The PDK used here is ASAP7 with modified .lib files: the timing, capacitance and power values were changed, while the .lef, .gds and wire RC files are unchanged. All results below are for the modified .lib, and differ from what the original PDK gives.

File: src/rtl/calc_core_if.sv
// Operand/result bundle between io_serdes (master) and calc_core (slave).
interface calc_core_if #(
  parameter int unsigned WIDTH = 32
);
  logic [WIDTH-1:0] a;
  logic [WIDTH-1:0] b;
  logic             op;
  logic             start_calc;
  logic [WIDTH-1:0] z;
  logic             busy;
  logic             done;

  modport master (
    output a, b, op, start_calc,
    input  z, busy, done
  );

  modport slave (
    input  a, b, op, start_calc,
    output z, busy, done
  );
endinterface

File: src/rtl/calc_core.sv
// Iterative radix-2 unit: shift-add unsigned multiply, one bit per clock.
// Define CALC_DIV_EN to add restoring unsigned divide on op=1.
module calc_core #(
  parameter int unsigned WIDTH = 32
) (
  input  logic        clk,
  input  logic        reset,
  calc_core_if.slave  calc
);
  localparam int unsigned CW = (WIDTH > 1) ? $clog2(WIDTH) : 1;

  typedef enum logic [1:0] {IDLE, LOAD, RUN, DONE} state_t;

  state_t           state;
  logic             start_d;
  logic [CW-1:0]    cnt;
  logic [WIDTH-1:0] opa;   // multiplicand / dividend
  logic [WIDTH-1:0] opb;   // multiplier / divisor
  logic [WIDTH-1:0] acc;   // product / quotient
  logic             accept;

  assign accept = calc.start_calc & ~start_d & (state == IDLE);

`ifdef CALC_DIV_EN
  logic             op_q;
  logic [WIDTH-1:0] rem;
  logic [WIDTH:0]   rem_sh;
  logic [WIDTH:0]   rem_diff;

  // Shifted remainder kept at WIDTH+1 bits so the compare never loses the carry-out.
  always_comb begin
    rem_sh   = {rem, opa[WIDTH-1]};
    rem_diff = rem_sh - {1'b0, opb};
  end
`endif

  always_ff @(posedge clk) begin
    if (reset) begin
      state     <= IDLE;
      start_d   <= 1'b0;
      cnt       <= '0;
      opa       <= '0;
      opb       <= '0;
      acc       <= '0;
      calc.z    <= '0;
      calc.busy <= 1'b0;
      calc.done <= 1'b0;
`ifdef CALC_DIV_EN
      op_q      <= 1'b0;
      rem       <= '0;
`endif
    end else begin
      start_d   <= calc.start_calc;
      calc.done <= 1'b0;
      case (state)
        IDLE: begin
          calc.busy <= accept;
          if (accept) begin
            opa   <= calc.a;
            opb   <= calc.b;
`ifdef CALC_DIV_EN
            op_q  <= calc.op;
`endif
            state <= LOAD;
          end
        end
        LOAD: begin
          acc   <= '0;
`ifdef CALC_DIV_EN
          rem   <= '0;
`endif
          cnt   <= CW'(WIDTH - 1);
          state <= RUN;
        end
        RUN: begin
`ifdef CALC_DIV_EN
          if (op_q) begin
            // A borrow (rem_diff MSB set) means the divisor did not fit: restore.
            if (rem_diff[WIDTH]) begin
              rem <= rem_sh[WIDTH-1:0];
            end else begin
              rem <= rem_diff[WIDTH-1:0];
            end
            acc <= {acc[WIDTH-2:0], ~rem_diff[WIDTH]};
            opa <= opa << 1;
          end else
`endif
          begin
            if (opb[0]) begin
              acc <= acc + opa;
            end
            opa <= opa << 1;
            opb <= opb >> 1;
          end
          cnt <= cnt - 1'b1;
          if (cnt == '0) begin
            state <= DONE;
          end
        end
        DONE: begin
          // busy stays high one more cycle; IDLE clears it unless a new start lands.
          calc.z    <= acc;
          calc.done <= 1'b1;
          state     <= IDLE;
        end
        default: state <= IDLE;
      endcase
    end
  end
endmodule

File: src/flat_wrapper.sv
// flat-port wrapper written by rule: the top's interface ports become plain ports
module calc_core_flat 
#(
  parameter int unsigned WIDTH = 32
)
  (clk, reset, calc_a, calc_b, calc_op, calc_start_calc, calc_z, calc_busy, calc_done);
  calc_core_if #(.WIDTH(WIDTH)) calc_i ();
  input  logic clk;
  input  logic reset;
  input wire logic [$bits(calc_i.a)-1:0] calc_a;
  input wire logic [$bits(calc_i.b)-1:0] calc_b;
  input wire logic [$bits(calc_i.op)-1:0] calc_op;
  input wire logic [$bits(calc_i.start_calc)-1:0] calc_start_calc;
  output wire logic [$bits(calc_i.z)-1:0] calc_z;
  output wire logic [$bits(calc_i.busy)-1:0] calc_busy;
  output wire logic [$bits(calc_i.done)-1:0] calc_done;
  assign calc_i.a = calc_a;
  assign calc_i.b = calc_b;
  assign calc_i.op = calc_op;
  assign calc_i.start_calc = calc_start_calc;
  assign calc_z = calc_i.z;
  assign calc_busy = calc_i.busy;
  assign calc_done = calc_i.done;
  calc_core #(.WIDTH(WIDTH)) u_core (.clk(clk), .reset(reset), .calc(calc_i));
endmodule
File: config.mk
export PLATFORM = asap7
export DESIGN_NAME = calc_core_flat
export DESIGN_NICKNAME = d
export VERILOG_FILES = /design/src/rtl/calc_core_if.sv /design/src/rtl/calc_core.sv /design/src/flat_wrapper.sv
export SDC_FILE = /design/constraint.sdc
export NUM_CORES = 1
export LEC_CHECK = 0
export BUFFER_PORTS_ARGS = -buffer_cell BUFx2_ASAP7_75t_R
export CAP_MARGIN = 20
export CELL_PAD_IN_SITES_DETAIL_PLACEMENT = 1
export CELL_PAD_IN_SITES_GLOBAL_PLACEMENT = 1
export CORE_MARGIN = 1
export CORE_UTILIZATION = 45
export CORNER = TC
export CTS_BUF_LIST = BUFx8_ASAP7_75t_R
export DETAILED_ROUTE_END_ITERATION = 6
export PLACE_DENSITY = 0.85
export SLEW_MARGIN = 25
export SYNTH_ARGS = -nofsm -noshare
export SYNTH_HDL_FRONTEND = slang
export SYNTH_SLANG_ARGS = --single-unit
export TC_NLDM_LIB_FILES = /design/modified/asap7sc7p5t_AO_RVT_TT_nldm_211120.lib /design/modified/asap7sc7p5t_INVBUF_RVT_TT_nldm_220122.lib /design/modified/asap7sc7p5t_OA_RVT_TT_nldm_211120.lib /design/modified/asap7sc7p5t_SIMPLE_RVT_TT_nldm_211120.lib /design/modified/asap7sc7p5t_SEQ_RVT_TT_nldm_220123.lib
File: constraint.sdc
# times in ps, capacitances in fF
create_clock -name clk -period 866 [get_ports clk]
set_input_delay 259.8 -clock clk [delete_from_list [all_inputs] [get_ports clk]]
set_output_delay 259.8 -clock clk [all_outputs]
set_load 1 [all_outputs]
File: asap7_excerpts/config.mk
# From asap7/config.mk (excerpt)
# A value set with ?= is a default, which the design's own settings replace.
export DONT_USE_CELLS          = *x1p*_ASAP7* *xp*_ASAP7*
export DONT_USE_CELLS          += SDF* ICG*
export IO_PLACER_H             ?= M4
export IO_PLACER_V             ?= M5
export MIN_ROUTING_LAYER       ?= M2
export MIN_CLK_ROUTING_LAYER   ?= M4
export MAX_ROUTING_LAYER       ?= M7
File: asap7_excerpts/tech.lef
# From asap7/lef/asap7_tech_1x_201209.lef (excerpt)
LAYER M2
  TYPE ROUTING ;
  DIRECTION HORIZONTAL ;
  WIDTH 0.018 ;
  PITCH 0.045 0.036 ;
END M2
LAYER M3
  TYPE ROUTING ;
  DIRECTION VERTICAL ;
  PITCH 0.036 ;
  WIDTH 0.018 ;
END M3
LAYER M4
  TYPE ROUTING ;
  DIRECTION HORIZONTAL ;
  PITCH 0.048 ;
  WIDTH 0.024 ;
END M4
LAYER M5
  TYPE ROUTING ;
  DIRECTION VERTICAL ;
  PITCH 0.048 ;
  WIDTH 0.024 ;
END M5
LAYER M6
  TYPE ROUTING ;
  DIRECTION HORIZONTAL ;
  PITCH 0.064 ;
  WIDTH 0.032 ;
END M6
LAYER M7
  TYPE ROUTING ;
  DIRECTION VERTICAL ;
  PITCH 0.064 ;
  WIDTH 0.032 ;
  TYPE ROUTING ;
  DIRECTION VERTICAL ;
END M7
# From asap7/lef/asap7sc7p5t_28_R_1x_220121a.lef (excerpt)
SITE asap7sc7p5t
  CLASS CORE ;
  SIZE 0.054 BY 0.270 ;
END asap7sc7p5t
File: asap7_excerpts/setRC.tcl
# From asap7/setRC.tcl (excerpt)
# Resistance in kohm and capacitance in fF, per um of wire. Final timing uses extracted values instead.
set_layer_rc -layer M2 -resistance 4.62311E-02 -capacitance 1.84542E-01
set_layer_rc -layer M3 -resistance 3.63251E-02 -capacitance 1.53955E-01
set_layer_rc -layer M4 -resistance 2.03083E-02 -capacitance 1.89434E-01
set_layer_rc -layer M5 -resistance 1.93005E-02 -capacitance 1.71593E-01
set_layer_rc -layer M6 -resistance 1.18619E-02 -capacitance 1.76146E-01
set_layer_rc -layer M7 -resistance 1.25311E-02 -capacitance 1.47030E-01
set_wire_rc -signal -resistance 3.23151E-02 -capacitance 1.73323E-01
set_wire_rc -clock -resistance 5.13971E-02 -capacitance 1.44549E-01
File: asap7_excerpts/modified/cells.lib
/* modified .lib (not the original values) */
/* Excerpt of the modified library that the flow read. Cells: for some kinds of gate, the type with
   the most total area after synthesis of run 1. It also covers part of the worst setup path after
   layout of run 1. Some of that path's arcs have their delay table, with only the index points near
   the path's slews and loads. Of an arc's conditions, only those that set its delay on the path are
   kept. Further tables are examples, with their first few index points only. Units and nominal
   conditions, the same in each file, are given once. Everything else is left out. */
/* /design/modified/asap7sc7p5t_AO_RVT_TT_nldm_211120.lib (modified) */
library (asap7sc7p5t_AO_RVT_TT_nldm_211120) {
  delay_model : table_lookup;
  capacitive_load_unit (1,ff);
  leakage_power_unit : "1pW";
  time_unit : "1ps";
  voltage_unit : "1V";
  nom_voltage : 0.7;
  lu_table_template (delay_template_7x7_x1) {
    variable_1 : input_net_transition;
    variable_2 : total_output_net_capacitance;
  }
  cell (AO21x1_ASAP7_75t_R) {
    area : 0.08748;
    pin (Y) {
      direction : output;
      function : "(A1 * A2) + (B)";
      timing () {
        related_pin : "B";
        timing_sense : positive_unate;
        timing_type : combinational;
        when : "(!A1 * A2)";
        cell_rise (delay_template_7x7_x1) {
          index_1 ("20, 40, 80");
          index_2 ("0.72, 1.44");
          values ( \
            "15.5257, 18.1298", \
            "19.0089, 21.6543", \
            "23.7389, 26.4501" \
          );
        }
      }
    }
    pin (A1) {
      direction : input;
      capacitance : 0.522663;
      rise_capacitance : 0.522663;
      fall_capacitance : 0.51463;
    }
    pin (A2) {
      direction : input;
      capacitance : 0.535819;
      rise_capacitance : 0.535819;
      fall_capacitance : 0.535433;
    }
    pin (B) {
      direction : input;
      capacitance : 0.536493;
      rise_capacitance : 0.530639;
      fall_capacitance : 0.536493;
    }
  }
  cell (AOI211x1_ASAP7_75t_R) {
    area : 0.17496;
    leakage_power () {
      value : 80.882;
    }
    pin (Y) {
      direction : output;
      function : "(!A1 * !B * !C) + (!A2 * !B * !C)";
    }
    pin (A1) {
      direction : input;
      capacitance : 0.772071;
      rise_capacitance : 0.764559;
      fall_capacitance : 0.772071;
    }
    pin (A2) {
      direction : input;
      capacitance : 0.850755;
      rise_capacitance : 0.835918;
      fall_capacitance : 0.850755;
    }
    pin (B) {
      direction : input;
      capacitance : 0.827832;
      rise_capacitance : 0.814945;
      fall_capacitance : 0.827832;
    }
    pin (C) {
      direction : input;
      capacitance : 0.906339;
      rise_capacitance : 0.906339;
      fall_capacitance : 0.905699;
    }
  }
}
/* /design/modified/asap7sc7p5t_INVBUF_RVT_TT_nldm_220122.lib (modified) */
library (asap7sc7p5t_INVBUF_RVT_TT_nldm_211120) {
  lu_table_template (delay_template_7x7_x1) {
    variable_1 : input_net_transition;
    variable_2 : total_output_net_capacitance;
  }
  cell (BUFx2_ASAP7_75t_R) {
    area : 0.0729;
    leakage_power () {
      value : 190.996;
    }
    pin (Y) {
      direction : output;
      function : "A";
    }
    pin (A) {
      direction : input;
      capacitance : 0.470166;
      rise_capacitance : 0.470166;
      fall_capacitance : 0.470122;
    }
  }
  cell (BUFx3_ASAP7_75t_R) {
    area : 0.08748;
    pin (Y) {
      direction : output;
      function : "A";
      timing () {
        related_pin : "A";
        timing_sense : positive_unate;
        timing_type : combinational;
        cell_rise (delay_template_7x7_x1) {
          index_1 ("80, 160");
          index_2 ("23.04, 46.08, 92.16");
          values ( \
            "54.6725, 81.1782, 134.272", \
            "63.1734, 89.7727, 143.088" \
          );
        }
        cell_fall (delay_template_7x7_x1) {
          index_1 ("5, 10, 20");
          index_2 ("11.52, 23.04, 46.08, 92.16");
          values ( \
            "25.4696, 36.5094, 58.3081, 101.768", \
            "26.9667, 38.0134, 59.826, 103.298", \
            "29.9942, 41.0308, 62.8204, 106.289" \
          );
        }
      }
    }
    pin (A) {
      direction : input;
      capacitance : 0.554039;
      rise_capacitance : 0.554039;
      fall_capacitance : 0.554018;
    }
  }
  cell (INVx1_ASAP7_75t_R) {
    area : 0.04374;
    leakage_power () {
      value : 53.2052;
    }
    pin (Y) {
      direction : output;
      function : "!A";
      timing () {
        related_pin : "A";
        timing_sense : negative_unate;
        timing_type : combinational;
        cell_rise (delay_template_7x7_x1) {
          index_1 ("80, 160, 320");
          index_2 ("11.52, 23.04, 46.08");
          values ( \
            "53.7877, 84.8907, 147.326", \
            "73.209, 106.265, 168.187", \
            "101.282, 144.939, 211.046" \
          );
        }
      }
    }
    pin (A) {
      direction : input;
      capacitance : 0.830704;
      rise_capacitance : 0.830704;
      fall_capacitance : 0.830327;
    }
  }
}
/* /design/modified/asap7sc7p5t_OA_RVT_TT_nldm_211120.lib (modified) */
library (asap7sc7p5t_OA_RVT_TT_nldm_211120) {
  lu_table_template (delay_template_7x7_x1) {
    variable_1 : input_net_transition;
    variable_2 : total_output_net_capacitance;
  }
  power_lut_template (power_template_7x7_x1) {
    variable_1 : input_transition_time;
    variable_2 : total_output_net_capacitance;
  }
  cell (OA211x2_ASAP7_75t_R) {
    area : 0.11664;
    leakage_power () {
      value : 107.743;
    }
    pin (Y) {
      direction : output;
      function : "(A1 * B * C) + (A2 * B * C)";
      internal_power () {
        related_pin : "C";
        when : "(!A1 * A2 * B)";
        rise_power (power_template_7x7_x1) {
          index_1 ("5, 10");
          index_2 ("1.44, 2.88, 5.76");
          values ( \
            "0.147785, 0.15264, 0.158842", \
            "0.146237, 0.151201, 0.157829" \
          );
        }
      }
    }
    pin (A1) {
      direction : input;
      capacitance : 0.492973;
      rise_capacitance : 0.487954;
      fall_capacitance : 0.492973;
    }
    pin (A2) {
      direction : input;
      capacitance : 0.522077;
      rise_capacitance : 0.521818;
      fall_capacitance : 0.522077;
    }
    pin (B) {
      direction : input;
      capacitance : 0.39775;
      rise_capacitance : 0.39775;
      fall_capacitance : 0.391424;
    }
    pin (C) {
      direction : input;
      capacitance : 0.408499;
      rise_capacitance : 0.408499;
      fall_capacitance : 0.399815;
    }
  }
  cell (OA21x2_ASAP7_75t_R) {
    area : 0.10206;
    pin (Y) {
      direction : output;
      function : "(A1 * B) + (A2 * B)";
      timing () {
        related_pin : "A2";
        timing_sense : positive_unate;
        timing_type : combinational;
        cell_rise (delay_template_7x7_x1) {
          index_1 ("5, 10, 20");
          index_2 ("1.44, 2.88, 5.76");
          values ( \
            "18.6447, 21.9868, 27.777", \
            "19.9826, 23.3258, 29.1134", \
            "22.8242, 26.1979, 31.9799" \
          );
        }
      }
    }
    pin (A1) {
      direction : input;
      capacitance : 0.560231;
      rise_capacitance : 0.552616;
      fall_capacitance : 0.560231;
    }
    pin (A2) {
      direction : input;
      capacitance : 0.59074;
      rise_capacitance : 0.589763;
      fall_capacitance : 0.59074;
    }
    pin (B) {
      direction : input;
      capacitance : 0.578381;
      rise_capacitance : 0.578381;
      fall_capacitance : 0.570762;
    }
  }
}
/* /design/modified/asap7sc7p5t_SIMPLE_RVT_TT_nldm_211120.lib (modified) */
library (asap7sc7p5t_SIMPLE_RVT_TT_nldm_211120) {
  lu_table_template (delay_template_7x7_x1) {
    variable_1 : input_net_transition;
    variable_2 : total_output_net_capacitance;
  }
  power_lut_template (power_template_7x7_x1) {
    variable_1 : input_transition_time;
    variable_2 : total_output_net_capacitance;
  }
  cell (AND2x2_ASAP7_75t_R) {
    area : 0.08748;
    leakage_power () {
      value : 146.79;
    }
    pin (Y) {
      direction : output;
      function : "(A * B)";
    }
    pin (A) {
      direction : input;
      capacitance : 0.434993;
      rise_capacitance : 0.434993;
      fall_capacitance : 0.423093;
    }
    pin (B) {
      direction : input;
      capacitance : 0.47369;
      rise_capacitance : 0.473422;
      fall_capacitance : 0.47369;
    }
  }
  cell (AND3x1_ASAP7_75t_R) {
    area : 0.08748;
    pin (Y) {
      direction : output;
      function : "(A * B * C)";
      timing () {
        related_pin : "A";
        timing_sense : positive_unate;
        timing_type : combinational;
        cell_rise (delay_template_7x7_x1) {
          index_1 ("20, 40, 80, 160");
          index_2 ("1.44, 2.88, 5.76, 11.52");
          values ( \
            "25.0191, 30.4433, 40.3693, 59.5957", \
            "29.2062, 34.6991, 44.6427, 63.8376", \
            "34.7474, 40.2853, 50.4269, 69.8755", \
            "42.6759, 48.284, 58.3734, 77.8102" \
          );
        }
      }
    }
    pin (A) {
      direction : input;
      capacitance : 0.53078;
      rise_capacitance : 0.530192;
      fall_capacitance : 0.53078;
    }
    pin (B) {
      direction : input;
      capacitance : 0.497714;
      rise_capacitance : 0.497714;
      fall_capacitance : 0.486991;
    }
    pin (C) {
      direction : input;
      capacitance : 0.497061;
      rise_capacitance : 0.497061;
      fall_capacitance : 0.485349;
    }
  }
  cell (MAJx2_ASAP7_75t_R) {
    area : 0.13122;
    leakage_power () {
      value : 224.171;
    }
    pin (Y) {
      direction : output;
      function : "(A * B) + (A * C) + (B * C)";
      timing () {
        related_pin : "A";
        timing_sense : positive_unate;
        timing_type : combinational;
        cell_rise (delay_template_7x7_x1) {
          index_1 ("5, 10, 20");
          index_2 ("1.44, 2.88, 5.76");
          values ( \
            "22.2426, 26.1895, 32.891", \
            "23.7567, 27.6958, 34.3969", \
            "27.0768, 31.0005, 37.7008" \
          );
        }
      }
    }
    pin (A) {
      direction : input;
      capacitance : 0.758975;
      rise_capacitance : 0.758513;
      fall_capacitance : 0.758975;
    }
    pin (B) {
      direction : input;
      capacitance : 1.43219;
      rise_capacitance : 1.42084;
      fall_capacitance : 1.43219;
    }
    pin (C) {
      direction : input;
      capacitance : 1.21794;
      rise_capacitance : 1.21794;
      fall_capacitance : 1.21689;
    }
  }
  cell (NAND2x1_ASAP7_75t_R) {
    area : 0.08748;
    leakage_power () {
      value : 89.4108;
    }
    pin (Y) {
      direction : output;
      function : "(!A) + (!B)";
      timing () {
        related_pin : "A";
        timing_sense : negative_unate;
        timing_type : combinational;
        cell_rise (delay_template_7x7_x1) {
          index_1 ("5, 10, 20");
          index_2 ("0.72, 1.44");
          values ( \
            "7.26397, 9.33891", \
            "8.46475, 10.6078", \
            "11.0255, 13.1281" \
          );
        }
      }
      internal_power () {
        related_pin : "B";
        rise_power (power_template_7x7_x1) {
          index_1 ("5, 10");
          index_2 ("0.72, 1.44, 2.88");
          values ( \
            "0.12991, 0.135077, 0.139263", \
            "0.124799, 0.128848, 0.133531" \
          );
        }
      }
    }
    pin (A) {
      direction : input;
      capacitance : 1.21793;
      rise_capacitance : 1.21793;
      fall_capacitance : 1.17338;
    }
    pin (B) {
      direction : input;
      capacitance : 1.21811;
      rise_capacitance : 1.21628;
      fall_capacitance : 1.21811;
    }
  }
  cell (NOR2x1_ASAP7_75t_R) {
    area : 0.08748;
    leakage_power () {
      value : 105.861;
    }
    pin (Y) {
      direction : output;
      function : "(!A * !B)";
      timing () {
        related_pin : "A";
        timing_sense : negative_unate;
        timing_type : combinational;
        cell_rise (delay_template_7x7_x1) {
          index_1 ("5, 10");
          index_2 ("0.72, 1.44, 2.88");
          values ( \
            "8.26157, 10.759, 15.6791", \
            "9.60001, 12.1172, 17.0628" \
          );
        }
      }
    }
    pin (A) {
      direction : input;
      capacitance : 1.1816;
      rise_capacitance : 1.13722;
      fall_capacitance : 1.1816;
    }
    pin (B) {
      direction : input;
      capacitance : 1.20027;
      rise_capacitance : 1.20027;
      fall_capacitance : 1.19736;
    }
  }
  cell (OR2x2_ASAP7_75t_R) {
    area : 0.08748;
    leakage_power () {
      value : 154.692;
    }
    pin (Y) {
      direction : output;
      function : "(A) + (B)";
      timing () {
        related_pin : "A";
        timing_sense : positive_unate;
        timing_type : combinational;
        cell_rise (delay_template_7x7_x1) {
          index_1 ("5, 10");
          index_2 ("1.44, 2.88");
          values ( \
            "18.1294, 21.4352", \
            "19.858, 23.1794" \
          );
        }
      }
    }
    pin (A) {
      direction : input;
      capacitance : 0.511784;
      rise_capacitance : 0.500413;
      fall_capacitance : 0.511784;
    }
    pin (B) {
      direction : input;
      capacitance : 0.525972;
      rise_capacitance : 0.525972;
      fall_capacitance : 0.524755;
    }
  }
  cell (XOR2x2_ASAP7_75t_R) {
    area : 0.16038;
    leakage_power () {
      value : 153.149;
    }
    pin (Y) {
      direction : output;
      function : "(A * !B) + (!A * B)";
      timing () {
        related_pin : "A";
        timing_sense : positive_unate;
        timing_type : combinational;
        when : "!B";
        cell_rise (delay_template_7x7_x1) {
          index_1 ("5, 10");
          index_2 ("1.44, 2.88");
          values ( \
            "14.1104, 16.5034", \
            "14.8493, 17.2407" \
          );
        }
      }
    }
    pin (A) {
      direction : input;
      capacitance : 1.01292;
      rise_capacitance : 0.923062;
      fall_capacitance : 1.01292;
    }
    pin (B) {
      direction : input;
      capacitance : 1.06923;
      rise_capacitance : 1.06923;
      fall_capacitance : 1.06077;
    }
  }
}
/* /design/modified/asap7sc7p5t_SEQ_RVT_TT_nldm_220123.lib (modified) */
library (asap7sc7p5t_SEQ_RVT_TT_nldm_220123) {
  lu_table_template (delay_template_7x7) {
    variable_1 : input_net_transition;
    variable_2 : total_output_net_capacitance;
  }
  power_lut_template (passive_power_template_7x1) {
    variable_1 : input_transition_time;
  }
  cell (DFFHQNx1_ASAP7_75t_R) {
    area : 0.2916;
    leakage_power () {
      value : 199.871;
    }
    pin (QN) {
      direction : output;
      function : "IQN";
      timing () {
        related_pin : "CLK";
        timing_sense : non_unate;
        timing_type : rising_edge;
        cell_rise (delay_template_7x7) {
          index_1 ("5, 10");
          index_2 ("0.72, 1.44, 2.88");
          values ( \
            "36.1019, 39.854, 45.9651", \
            "37.4307, 41.1871, 47.2994" \
          );
        }
      }
    }
    pin (CLK) {
      direction : input;
      capacitance : 0.531704;
      rise_capacitance : 0.531403;
      fall_capacitance : 0.531704;
      internal_power () {
        when : "(!D * !QN)";
        fall_power (passive_power_template_7x1) {
          index_1 ("5, 10");
          values ( \
            "0.321349, 0.319427" \
          );
        }
      }
    }
    pin (D) {
      direction : input;
      capacitance : 0.625881;
      rise_capacitance : 0.625881;
      fall_capacitance : 0.622391;
    }
    ff (IQN,IQNN) {
      clocked_on : "CLK";
      next_state : "!D";
    }
  }
}
Results with the modified .lib:
### Word level (Yosys, flattened, before mapping)

Cells that the tools add are included.

| operators by class | value |
|---|---|
| bitwise operators | 3 |
| reductions and logical operators | 7 |
| $mul | 0 |
| $lt $le $gt $ge | 0 |
| $add $sub $neg | 2 |
| muxes and demuxes | 11 |
| equality and inequality tests | 6 |
| shift operators | 0 |
| div/mod/pow operators | 0 |

Operators by type and width:

| kind | count |
|---|---|
| one-hot mux 32 bit (2 select lines) | 3 |
| 2-to-1 mux 32 bit | 3 |
| adder 32 bit | 1 |
| one-hot mux 5 bit (2 select lines) | 1 |
| one-hot mux 2 bit (4 select lines) | 1 |
| != test 2 x 1 -> 1 bit, second input constant | 3 |
| AND reduction 2 bit | 3 |
| zero test 5 bit | 1 |
| subtractor 5 x 1 -> 5 bit, second input constant | 1 |
| equality test 2 bit, second input constant | 2 |
| 2-to-1 mux 2 bit | 2 |
| nonzero test 2 bit | 2 |
| bitwise AND 1 bit | 2 |
| equality test 2 x 1 -> 1 bit, second input constant | 1 |
| zero test 2 bit | 1 |
| 2-to-1 mux 1 bit | 1 |
| NOT 1 bit | 1 |

| word-level totals | value |
|---|---|
| bits of input ports | 68 |
| latch bits | 0 |
| register bits | 138 |
| memories | 0 |
| RAM bits | 0 |
| ROM bits | 0 |

### Longest topological paths before layout

Gate-level depths: netlist of run 1.

| logic depth | value |
|---|---|
| depth in word-level cells | 5 |
| depth in mapped cells | 12 |

### Worst setup path after synthesis of run 1

No wires, ideal clock.

| timing | value |
|---|---|
| path type | in2reg |
| start point | input reset |
| end point | register u_core.acc[28] |
| buffers on the path | 3 |
| data required time | 851.6 ps |
| library setup time | 14.4 ps |
| path slack | 480.7 ps |
| stages | 5 |
| data arrival time | 370.9 ps |
| path through | BUFx2 INVx1 BUFx2 BUFx2 OA31x2 |

RTL lines:

| element | line | RTL |
|---|---|---|
| from (decl) | flat_wrapper.sv:9 | `input logic reset;` |
| to (signal assigned) | calc_core.sv:90 | `acc <= acc + opa;` |
| to (decl) | calc_core.sv:19 | `logic [WIDTH-1:0] acc;` |

No word-level cell between the ends.

### Use of the excerpt's cells after synthesis of run 1

Instances and area:

| cell | count | area (um2) |
|---|---|---|
| DFFHQNx1 | 138 | 40.241 |
| NAND2x1 | 147 | 12.860 |
| OA211x2 | 108 | 12.597 |
| AOI211x1 | 65 | 11.372 |
| BUFx2 | 109 | 7.946 |
| XOR2x2 | 33 | 5.293 |
| OA21x2 | 39 | 3.980 |
| MAJx2 | 28 | 3.674 |
| INVx1 | 80 | 3.499 |
| AO21x1 | 33 | 2.887 |
| AND2x2 | 31 | 2.712 |
| AND3x1 | 27 | 2.362 |
| NOR2x1 | 27 | 2.362 |
| OR2x2 | 22 | 1.925 |
| BUFx3 | 4 | 0.350 |
| types not in the excerpt (24) | 150 | 19.537 |
| all cells | 1041 | 133.597 |

### Slew, load and delay along the final worst setup path of run 1

With extracted wires. A load is pins plus wire; the timer also models wire resistance, so a delay can differ from the table's value at that load.

| launch | value |
|---|---|
| path type | in2reg |
| input arrival | 259.8 ps |

Arc by arc:

| cell | timing arc | edges | input wire delay (ps) | slew at the input (ps) | fanout | load (fF) | cell delay (ps) |
|---|---|---|---|---|---|---|---|
| BUFx3 | A -> Y | fall -> fall | 0.0 | 0.1 | 34 | 40.56 | 45.4 |
| INVx1 | A -> Y | fall -> rise | 10.4 | 97.9 | 19 | 11.75 | 56.3 |
| BUFx3 | A -> Y | rise -> rise | 5.3 | 87.0 | 39 | 26.56 | 56.1 |
| AND3x1 | A -> Y | rise -> rise | 1.5 | 78.4 | 5 | 5.11 | 47.5 |
| AO21x1 | B -> Y | rise -> rise | 0.8 | 44.5 | 1 | 0.64 | 19.2 |
| OA21x2 | A2 -> Y | rise -> rise | 0.0 | 9.5 | 1 | 0.76 | 18.3 |

| at the end point | value |
|---|---|
| data arrival time | 520.8 ps |
| data required time | 908.9 ps |
| path slack | 388.1 ps |

Results with the modified .lib:
==> impl_metrics.csv, run 1 <==
group,metric,value,unit
power_and_ir_drop,p_leak,116,nW
sta,fin_ws,388,ps
placed_design,post-dp-hpwl,1890,um
global_route,grt_max_degree,65,
finish,syn2layout_area_growth,6.06,%
run_status,status,"finished, final reports clean",
logic_synthesis,synth_cell_types,39,
logic_synthesis,synth-simple-area-share,0.213,
logic_synthesis,ys_ff_latch,138,
sta,post-route-period-util,0.552,
clock_network,htree_levels,4,
sta,max_freq,2090,MHz
hold_path,min_path_type,"flip-flop to flip-flop",
clock_network,cts-root-buf,"BUFx8",
power_and_ir_drop,power_density,2920,nW/um2
route,via_count,9158,
route,dr_wl_m4,207,um
sta,setup-violations-final,0,
clock_network,clock_latency,56,ps
clock_network,cts_resized,0,
finish,diodes,0,
global_route,grt_usage,0.0903,
die,row_count,63,
clock_network,post-cts-setup-buffers,0,
route,drtAntennaViolNets,0,
finish,multiInputGateArea,80.9,um2
route,first_pass_iters,4,
global_route,grt_pass1_wl,4350,um
die,start_util,0.457,
sta,fin_tns_setup,0,ps
critical_path,worst-endpoint-required,909,ps
logic_synthesis,ys_warn_count,1,
finish,layout-drive-gt1-share,0.407,
sta,tightestPinTransition,210,ps
placed_design,io_buffers,100,
finish,final_nets,1119,
run,drv_cap,0,
finish,layout_common_cells,"NAND2x1 (147), DFFHQNx1 (138), OA211x2 (108)",
clock_network,cts_tree,"built",
finish,seqCellArea,40.2,um2
route,viasPerCell,7.70,
die,fp.dieW,19.2,um
logic_synthesis,syn_nets,1110,
critical_path,cp-end-kind,"flip-flop",
logic_synthesis,synth_comb_area_leader,"compound AO/OA/AOI/OAI gates",
clock_network,clk_pin_slew_worst_paths,21,ps
placed_design,place.gp.congestion,0.563,
route,routedWlPerCell,2.26,um
clock_network,cts_buffer_depth,2,
sta,rsz0062_at_grt,"false",
finish,final.fill_count,1877,
route,wl_m3,1330,um
logic_synthesis,syn_avg_cell_area,0.128,um2
critical_path,worstSetupPathType,"primary input to flip-flop",
placed_design,pre_cts_ws,331,ps
die,die_y,19.2,um
route,remaining_drc_errors,0,
sta,final-hold-violation-count,0,
clock_network,holdBufCountCts,0,
sta,maxSlewViolCount,0,
clock_network,cts_buffers,17,
critical_path,cp-start-kind,"primary input",
critical_path,critical_path_arrival,521,ps
logic_synthesis,syn_area,134,um2
die,dieArea,370,um2
route,wl_m2,1070,um
logic_synthesis,syn_inst,1041,
sta,fin_skew,4.72,ps
logic_synthesis,ys_seq_area_frac,0.301,
finish,fin_util,0.485,
global_route,gr-total-overflow,0,
route,drtIter0Drc,232,
clock_network,cts_sinks,138,
sta,final.min_clock_period,478,ps
logic_synthesis,synth_compound_area_frac,0.300,
logic_synthesis,synth_fa_ha_area_frac,0.0290,
die,core_area,292,um2
sta,relSlewSlack,0.344,
route,wirelength,2690,um
critical_path,path_max_fanout,39,
global_route,first_global_vias,9044,
finish,final_common_cell,"NAND2x1",
die,io_pins,102,
logic_synthesis,synth_xor_area_frac,0.0637,
power_and_ir_drop,ir_drop,0.00126,V
==> where the power goes <==
part,switching [mW],internal (mW),leakage (nW)
logic,0.0605,0.0381,81.5
registers,0.0229,0.119,26.8
clock network,0.102,0.0711,7.68
==> registers in the layout, indices dropped and copies added (netlist names) <==
signal	count
u_core.calc.busy	1
u_core.acc	32
u_core.cnt	5
u_core.calc.done	1
u_core.state	2
u_core.opb	32
u_core.opa	32
u_core.start_d	1
u_core.calc.z	32
==> cells in the mapped netlist <==
library cell | count | share of area
AND2x2 | 31 | 0.020
AND3x1 | 27 | 0.018
AND4x1 | 16 | 0.012
AO211x2 | 3 | 0.0052
AO21x1 | 33 | 0.022
AO21x2 | 1 | 0.00076
AO221x1 | 3 | 0.0033
AO222x2 | 2 | 0.0026
AO22x1 | 3 | 0.0029
AO32x1 | 3 | 0.0026
AOI211x1 | 65 | 0.085
AOI21x1 | 19 | 0.017
BUFx2 | 109 | 0.059
BUFx3 | 4 | 0.0026
BUFx4 | 1 | 0.00076
BUFx4f | 1 | 0.00087
BUFx6f | 3 | 0.0033
DFFHQNx1 | 138 | 0.30
FAx1 | 1 | 0.0015
INVx1 | 80 | 0.026
MAJx2 | 28 | 0.028
NAND2x1 | 147 | 0.096
NAND3x1 | 4 | 0.0048
NOR2x1 | 27 | 0.018
NOR3x1 | 8 | 0.0096
OA211x2 | 108 | 0.094
OA21x2 | 39 | 0.030
OA222x2 | 1 | 0.0013
OA22x2 | 1 | 0.0011
OA31x2 | 4 | 0.0065
OAI21x1 | 19 | 0.017
OAI22x1 | 9 | 0.0098
OR2x2 | 22 | 0.014
OR3x1 | 20 | 0.013
OR4x1 | 4 | 0.0031
OR5x1 | 4 | 0.0035
XNOR2x1 | 1 | 0.0013
XNOR2x2 | 19 | 0.023
XOR2x2 | 33 | 0.040
==> metal layers <==
layer  vias up  part of all wire  track usage
M6           0                 0            0
M1        3616                 -            -
M3         371              0.50        0.187
M5           0             0.030       0.0255
M7           -                 0            0
M2        5091              0.40        0.202
M4          80             0.077       0.0241
==> worst max-delay path, cell delays in order <==
cell and delay (ps):
BUFx3 45, INVx1 56, BUFx3 56, AND3x1 47, AO21x1 19, OA21x2 18
==> stage by stage <==
step	power, mW	instances	hold WS, ps	instance area (um2)
after detailed placement	0.244	1157	44.0	136
after global routing	0.428	1189	45.3	142
after CTS	0.416	1189	44.7	142
final	0.414	1189	44.0	142
after global placement	0.243	1157	44.0	136
after floorplan	0.233	1041	42.7	134
==> final timing paths <==
check / startpoint / end / slack, ps / depth (start not counted)
hold / removal: u_core.opb[19] / u_core.opb[19] / 44 / 1
setup / recovery: reset / u_core.acc[18] / 388 / 6
hold reg to reg: u_core.opb[19] / u_core.opb[19] / 44 / 1
setup reg to reg: u_core.state[1] / u_core.acc[26] / 428 / 7
==> layout make-up <==
cell class / instances / share of cell area
clock buffers: 17 / 0.0210
clock inverters: 15 / 0.0168
inverters: 80 / 0.0247
multi-input cells: 705 / 0.571
flip-flops and latches: 138 / 0.284
well taps: 126 / 0.0259
repair buffers: 108 / 0.0565
==> cell families after synthesis <==
kind of cell	Yosys count
xor+xnor	53
fa+ha+maj	29
simple gates	310
buf+inv	198
compound gates	313
flops	138
Note: power is estimated with default switching activity, not from simulation.
==> run 2, diff against run 1 <==
--- a/config.mk
+++ b/config.mk
@@ -10,11 +10,11 @@
 export CELL_PAD_IN_SITES_DETAIL_PLACEMENT = 1
 export CELL_PAD_IN_SITES_GLOBAL_PLACEMENT = 1
 export CORE_MARGIN = 1
-export CORE_UTILIZATION = 45
+export CORE_UTILIZATION = 44
 export CORNER = TC
 export CTS_BUF_LIST = BUFx8_ASAP7_75t_R
 export DETAILED_ROUTE_END_ITERATION = 6
-export PLACE_DENSITY = 0.85
+export PLACE_DENSITY = 0.87
 export SLEW_MARGIN = 25
 export SYNTH_ARGS = -nofsm -noshare
 export SYNTH_HDL_FRONTEND = slang
==> constraint.sdc (replaced) <==
# times in ps, capacitances in fF
create_clock -name clk -period 410 [get_ports clk]
set_input_delay 123 -clock clk [delete_from_list [all_inputs] [get_ports clk]]
set_output_delay 123 -clock clk [all_outputs]
set_load 1 [all_outputs]
Results with the modified .lib:
==> impl_metrics.csv, run 2 (synthesized netlist as in run 1, its figures left out) <==
group,metric,value,unit
run,drv_cap,0,
die,dieArea,377,um2
critical_path,cp-end-kind,"flip-flop",
sta,maxSlewViolCount,0,
global_route,grt_usage,0.0892,
clock_network,cts_tree,"built",
power_and_ir_drop,p_leak,118,nW
finish,final_nets,1124,
die,start_util,0.445,
sta,rsz0062_at_grt,"false",
die,io_pins,102,
sta,relSlewSlack,0.541,
finish,seqCellArea,40.2,um2
clock_network,htree_levels,4,
route,remaining_drc_errors,0,
run_status,status,"finished, final reports clean",
global_route,gr-total-overflow,0,
route,viasPerCell,7.68,
hold_path,hold_path_depth,1,
clock_network,clk_pin_slew_worst_paths,22,ps
critical_path,slowest_stage,"DFFHQNx1",
global_route,grt_max_degree,75,
hold_path,min_path_type,"flip-flop to flip-flop",
finish,final.fill_count,1903,
placed_design,post-dp-hpwl,1920,um
route,drtAntennaViolNets,0,
finish,final_common_cell,"NAND2x1",
critical_path,path_max_fanout,5,
placed_design,pre_cts_ws,31.3,ps
route,via_count,9180,
clock_network,cts-root-buf,"BUFx8",
sta,fin_skew,4.73,ps
clock_network,cts_buffers,17,
sta,fin_tns_setup,0,ps
critical_path,critPathTopFamily,"compound AO/OA/AOI/OAI gates",
sta,post-route-period-util,0.931,
sta,tightestPinTransition,147,ps
die,die_y,19.4,um
global_route,grt_pass1_wl,4460,um
power_and_ir_drop,ir_drop,0.00209,V
finish,multiInputGateArea,80.9,um2
clock_network,cts_buffer_depth,2,
critical_path,crit_path_max_incr_delay,54,ps
critical_path,worstSetupPathType,"flip-flop to flip-flop",
placed_design,place.gp.congestion,0.567,
sta,fin_ws,28.5,ps
critical_path,cp-start-kind,"flip-flop",
clock_network,cts_resized,0,
route,first_pass_iters,4,
finish,layout_common_cells,"NAND2x1 (147), DFFHQNx1 (138), OA211x2 (108)",
sta,final.min_clock_period,382,ps
sta,max_freq,2620,MHz
sta,setup-violations-final,0,
route,routedWlPerCell,2.31,um
die,core_area,300,um2
die,row_count,64,
critical_path,worst-path-stages,11,
die,fp.dieW,19.4,um
clock_network,post-cts-setup-buffers,0,
placed_design,io_buffers,100,
route,drtIter0Drc,294,
finish,syn2layout_area_growth,7.05,%
global_route,first_global_vias,9048,
clock_network,cts_sinks,138,
finish,diodes,0,
critical_path,worst-endpoint-required,461,ps
finish,layout-drive-gt1-share,0.410,
critical_path,crit_chain,"NOR2x1 -> FAx1 -> MAJx2 -> MAJx2 -> OAI21x1 -> AO21x1 -> AO22x1 -> OA211x2 -> OA21x2 -> OA211x2 -> OA31x2",
sta,final-hold-violation-count,0,
clock_network,holdBufCountCts,0,
critical_path,reg2reg_depth,11,
clock_network,clock_latency,56,ps
critical_path,critPathBufInv,0,
power_and_ir_drop,power_density,6220,nW/um2
route,wirelength,2760,um
critical_path,critical_path_arrival,433,ps
==> run 2: changes by cell type in the layout (fill, tap and decap cells not counted) <==
cell,change
BUFx6f,+5
INVx6,+1
INVx3,-2
CKINVDCx6p67,+1
INVx5,-1
CKINVDCx8,+1
==> run 2: final timing paths <==
| kind | end | startpoint | slack, ps |
|---|---|---|---|
| min | u_core.opb[12] | u_core.opb[12] | 44 |
| max reg2reg | u_core.acc[28] | u_core.opa[0] | 28 |
| min reg2reg | u_core.opb[12] | u_core.opb[12] | 44 |
| max | u_core.acc[28] | u_core.opa[0] | 28 |
==> run 2: worst reg2reg max path, delay by kind of cell, from the launching register on <==
kind	cells	stage delay, ps
adder cells (fa/ha/maj)	3	108
AO/OA/AOI/OAI	7	194
flip-flops	1	54
AND/OR/NAND/NOR	1	21
==> run 2: stage by stage <==
| step | instance area, um2 | instances | utilization | power, mW | hold WS, ps |
|---|---|---|---|---|---|
| 6_report | 143 | 1196 | 0.476 | 0.890 | 44.1 |
| 5_1_grt | 143 | 1196 | 0.476 | 0.920 | 44.9 |
| 3_5_place_dp | 137 | 1164 | 0.456 | 0.518 | 44.0 |
| 2_1_floorplan | 134 | 1041 | - | 0.492 | 42.7 |
| 3_3_place_gp | 137 | 1164 | 0.456 | 0.514 | 44.1 |
| 4_1_cts | 143 | 1196 | 0.476 | 0.894 | 44.7 |
==> run 2: layout make-up <==
cell class	instances	share of cell area
clock inverter	15	0.0204
clock buffer	17	0.0208
sequential	138	0.281
multi-input combinational	705	0.566
timing repair buffer	113	0.0611
inverter	80	0.0245
tap	128	0.0261
==> run 2: report_power, final <==
group	switching [mW]	internal (mW)
registers	0.0482	0.251
clock network	0.226	0.153
logic	0.129	0.0822
total	0.404	0.486
==> run 2: layer usage <==
layer | vias to the layer above | track usage | wire (um)
M4 | 75 | 0.0225 | 198
M7 | - | 0 | 0
M5 | 0 | 0.0230 | 77
M6 | 0 | 0 | 0
M3 | 378 | 0.186 | 1390
M2 | 5100 | 0.201 | 1100
M1 | 3627 | - | -
==> run 3, diff against run 2 <==
--- a/config.mk
+++ b/config.mk
@@ -7,14 +7,13 @@
 export LEC_CHECK = 0
 export BUFFER_PORTS_ARGS = -buffer_cell BUFx2_ASAP7_75t_R
 export CAP_MARGIN = 20
-export CELL_PAD_IN_SITES_DETAIL_PLACEMENT = 1
-export CELL_PAD_IN_SITES_GLOBAL_PLACEMENT = 1
 export CORE_MARGIN = 1
-export CORE_UTILIZATION = 44
+export CORE_UTILIZATION = 45
 export CORNER = TC
 export CTS_BUF_LIST = BUFx8_ASAP7_75t_R
 export DETAILED_ROUTE_END_ITERATION = 6
-export PLACE_DENSITY = 0.87
+export PLACE_DENSITY = 0.75
+export SETUP_SLACK_MARGIN = 40.0
 export SLEW_MARGIN = 25
 export SYNTH_ARGS = -nofsm -noshare
 export SYNTH_HDL_FRONTEND = slang
Results with the modified .lib:
==> impl_metrics.csv, run 3 (synthesized netlist as in run 1, its figures left out) <==
group,metric,value,unit
die,row_count,63,
finish,layout_common_cells,"NAND2x1 (147), DFFHQNx1 (138), OA211x2 (108)",
sta,fin_tns_setup,0,ps
power_and_ir_drop,p_leak,119,nW
sta,max_freq,2820,MHz
route,viasPerCell,7.62,
sta,post-route-period-util,0.865,
clock_network,holdBufCountCts,0,
sta,final.min_clock_period,355,ps
sta,final-hold-violation-count,0,
placed_design,place.gp.congestion,0.567,
critical_path,r2r_start,"u_core.opa[0]",
sta,maxSlewViolCount,0,
clock_network,cts_buffer_depth,2,
route,first_pass_iters,4,
placed_design,pre_cts_ws,32.9,ps
route,drtAntennaViolNets,0,
die,dieArea,370,um2
clock_network,cts-root-buf,"BUFx8",
critical_path,crit_start,"u_core.opa[0]",
clock_network,clk_pin_slew_worst_paths,20,ps
clock_network,cts_tree,"built",
placed_design,postPlaceCellArea,137,um2
finish,final_nets,1130,
route,drtIter0Drc,302,
placed_design,io_buffers,100,
global_route,first_global_vias,8463,
die,io_pins,102,
sta,fin_ws,55.2,ps
hold_path,min_path_type,"flip-flop to flip-flop",
run_status,status,"finished, final reports clean",
die,core_area,292,um2
clock_network,cts_sinks,138,
critical_path,path_max_fanout,5,
hold_path,hp-start,"u_core.opb[19]",
route,routedWlPerCell,2.11,um
sta,setup-violations-final,0,
sta,tightestPinTransition,176,ps
power_and_ir_drop,power_density,6080,nW/um2
route,wirelength,2530,um
route,via_count,9138,
global_route,gr-total-overflow,0,
critical_path,worstSetupPathType,"flip-flop to flip-flop",
clock_network,htree_levels,4,
finish,layout-drive-gt1-share,0.414,
die,fp.dieW,19.2,um
finish,syn2layout_area_growth,6.91,%
finish,diodes,0,
critical_path,critical_path_arrival,405,ps
finish,fin_util,0.489,
power_and_ir_drop,ir_drop,0.00253,V
sta,holdWs,44.0,ps
die,start_util,0.457,
sta,fin_skew,6.66,ps
critical_path,cp-start-kind,"flip-flop",
finish,fin_area,143,um2
critical_path,worst-endpoint-required,460,ps
finish,final_common_cell,"NAND2x1",
die,die_y,19.2,um
global_route,grt_pass1_wl,4060,um
critical_path,cp-end-kind,"flip-flop",
global_route,grt_max_degree,88,
clock_network,cts_buffers,17,
global_route,grt_usage,0.0840,
run,drv_cap,0,
sta,relSlewSlack,0.449,
sta,rsz0062_at_grt,"false",
route,remaining_drc_errors,0,
clock_network,clock_latency,57,ps
placed_design,post-dp-hpwl,1810,um
[run 3: path summary, 6_finish.rpt]
check             slack (ps)  cells after the start        endpoint
hold / removal            44                      1  u_core.opb[19]
hold reg to reg           44                      1  u_core.opb[19]
setup reg to reg          55                     11  u_core.acc[28]
setup / recovery          55                     11  u_core.acc[28]
[run 3: critical path, stage by stage (launching register included)]
cell      delay (ps)
DFFHQNx1          45
NOR2x1            17
FAx1              34
MAJx2             34
MAJx2             30
OAI21x1           14
AO21x1            26
AO22x2            30
OA211x2           36
OA21x2            27
OA211x2           30
OA31x2            22
[run 3: cell type report]
class / count / area [um2]
fill: 1457 / 149
sequential: 138 / 40.2
timing repair buffer: 119 / 9.14
tap: 126 / 3.67
clock buffer: 17 / 2.97
multi-input combinational: 705 / 80.9
inverter: 80 / 3.50
clock inverter: 15 / 2.36
[run 3: through the flow]
stage          cells  power (mW)
2_1_floorplan   1041       0.492
3_3_place_gp    1162       0.513
3_5_place_dp    1162       0.515
4_1_cts         1197       0.873
5_1_grt         1200       0.902
6_report        1200       0.869
[run 3: routing by layer]
metal / global-route usage / routed length, um / vias to the layer above / share of wire
M2: 0.197 / 1030 / 5033 / 0.41
M5: 0.0211 / 78 / 0 / 0.031
M7: 0 / 0 / - / 0
M6: 0 / 0 / 0 / 0
M1: - / - / 3639 / -
M3: 0.166 / 1220 / 398 / 0.48
M4: 0.0259 / 208 / 68 / 0.082
[run 3: report_power, final]
group | switching, mW | internal [mW] | total, mW
clock | 0.210 | 0.150 | 0.360
combinational | 0.127 | 0.0823 | 0.210
sequential | 0.0475 | 0.252 | 0.299
total | 0.385 | 0.484 | 0.869
[run 3: repair_timing]
action                     CTS  global route
resized for setup            0             1
pin swaps                    1             1
setup endpoints to repair    1             1
setup buffers                3             3
gates cloned                 0             0
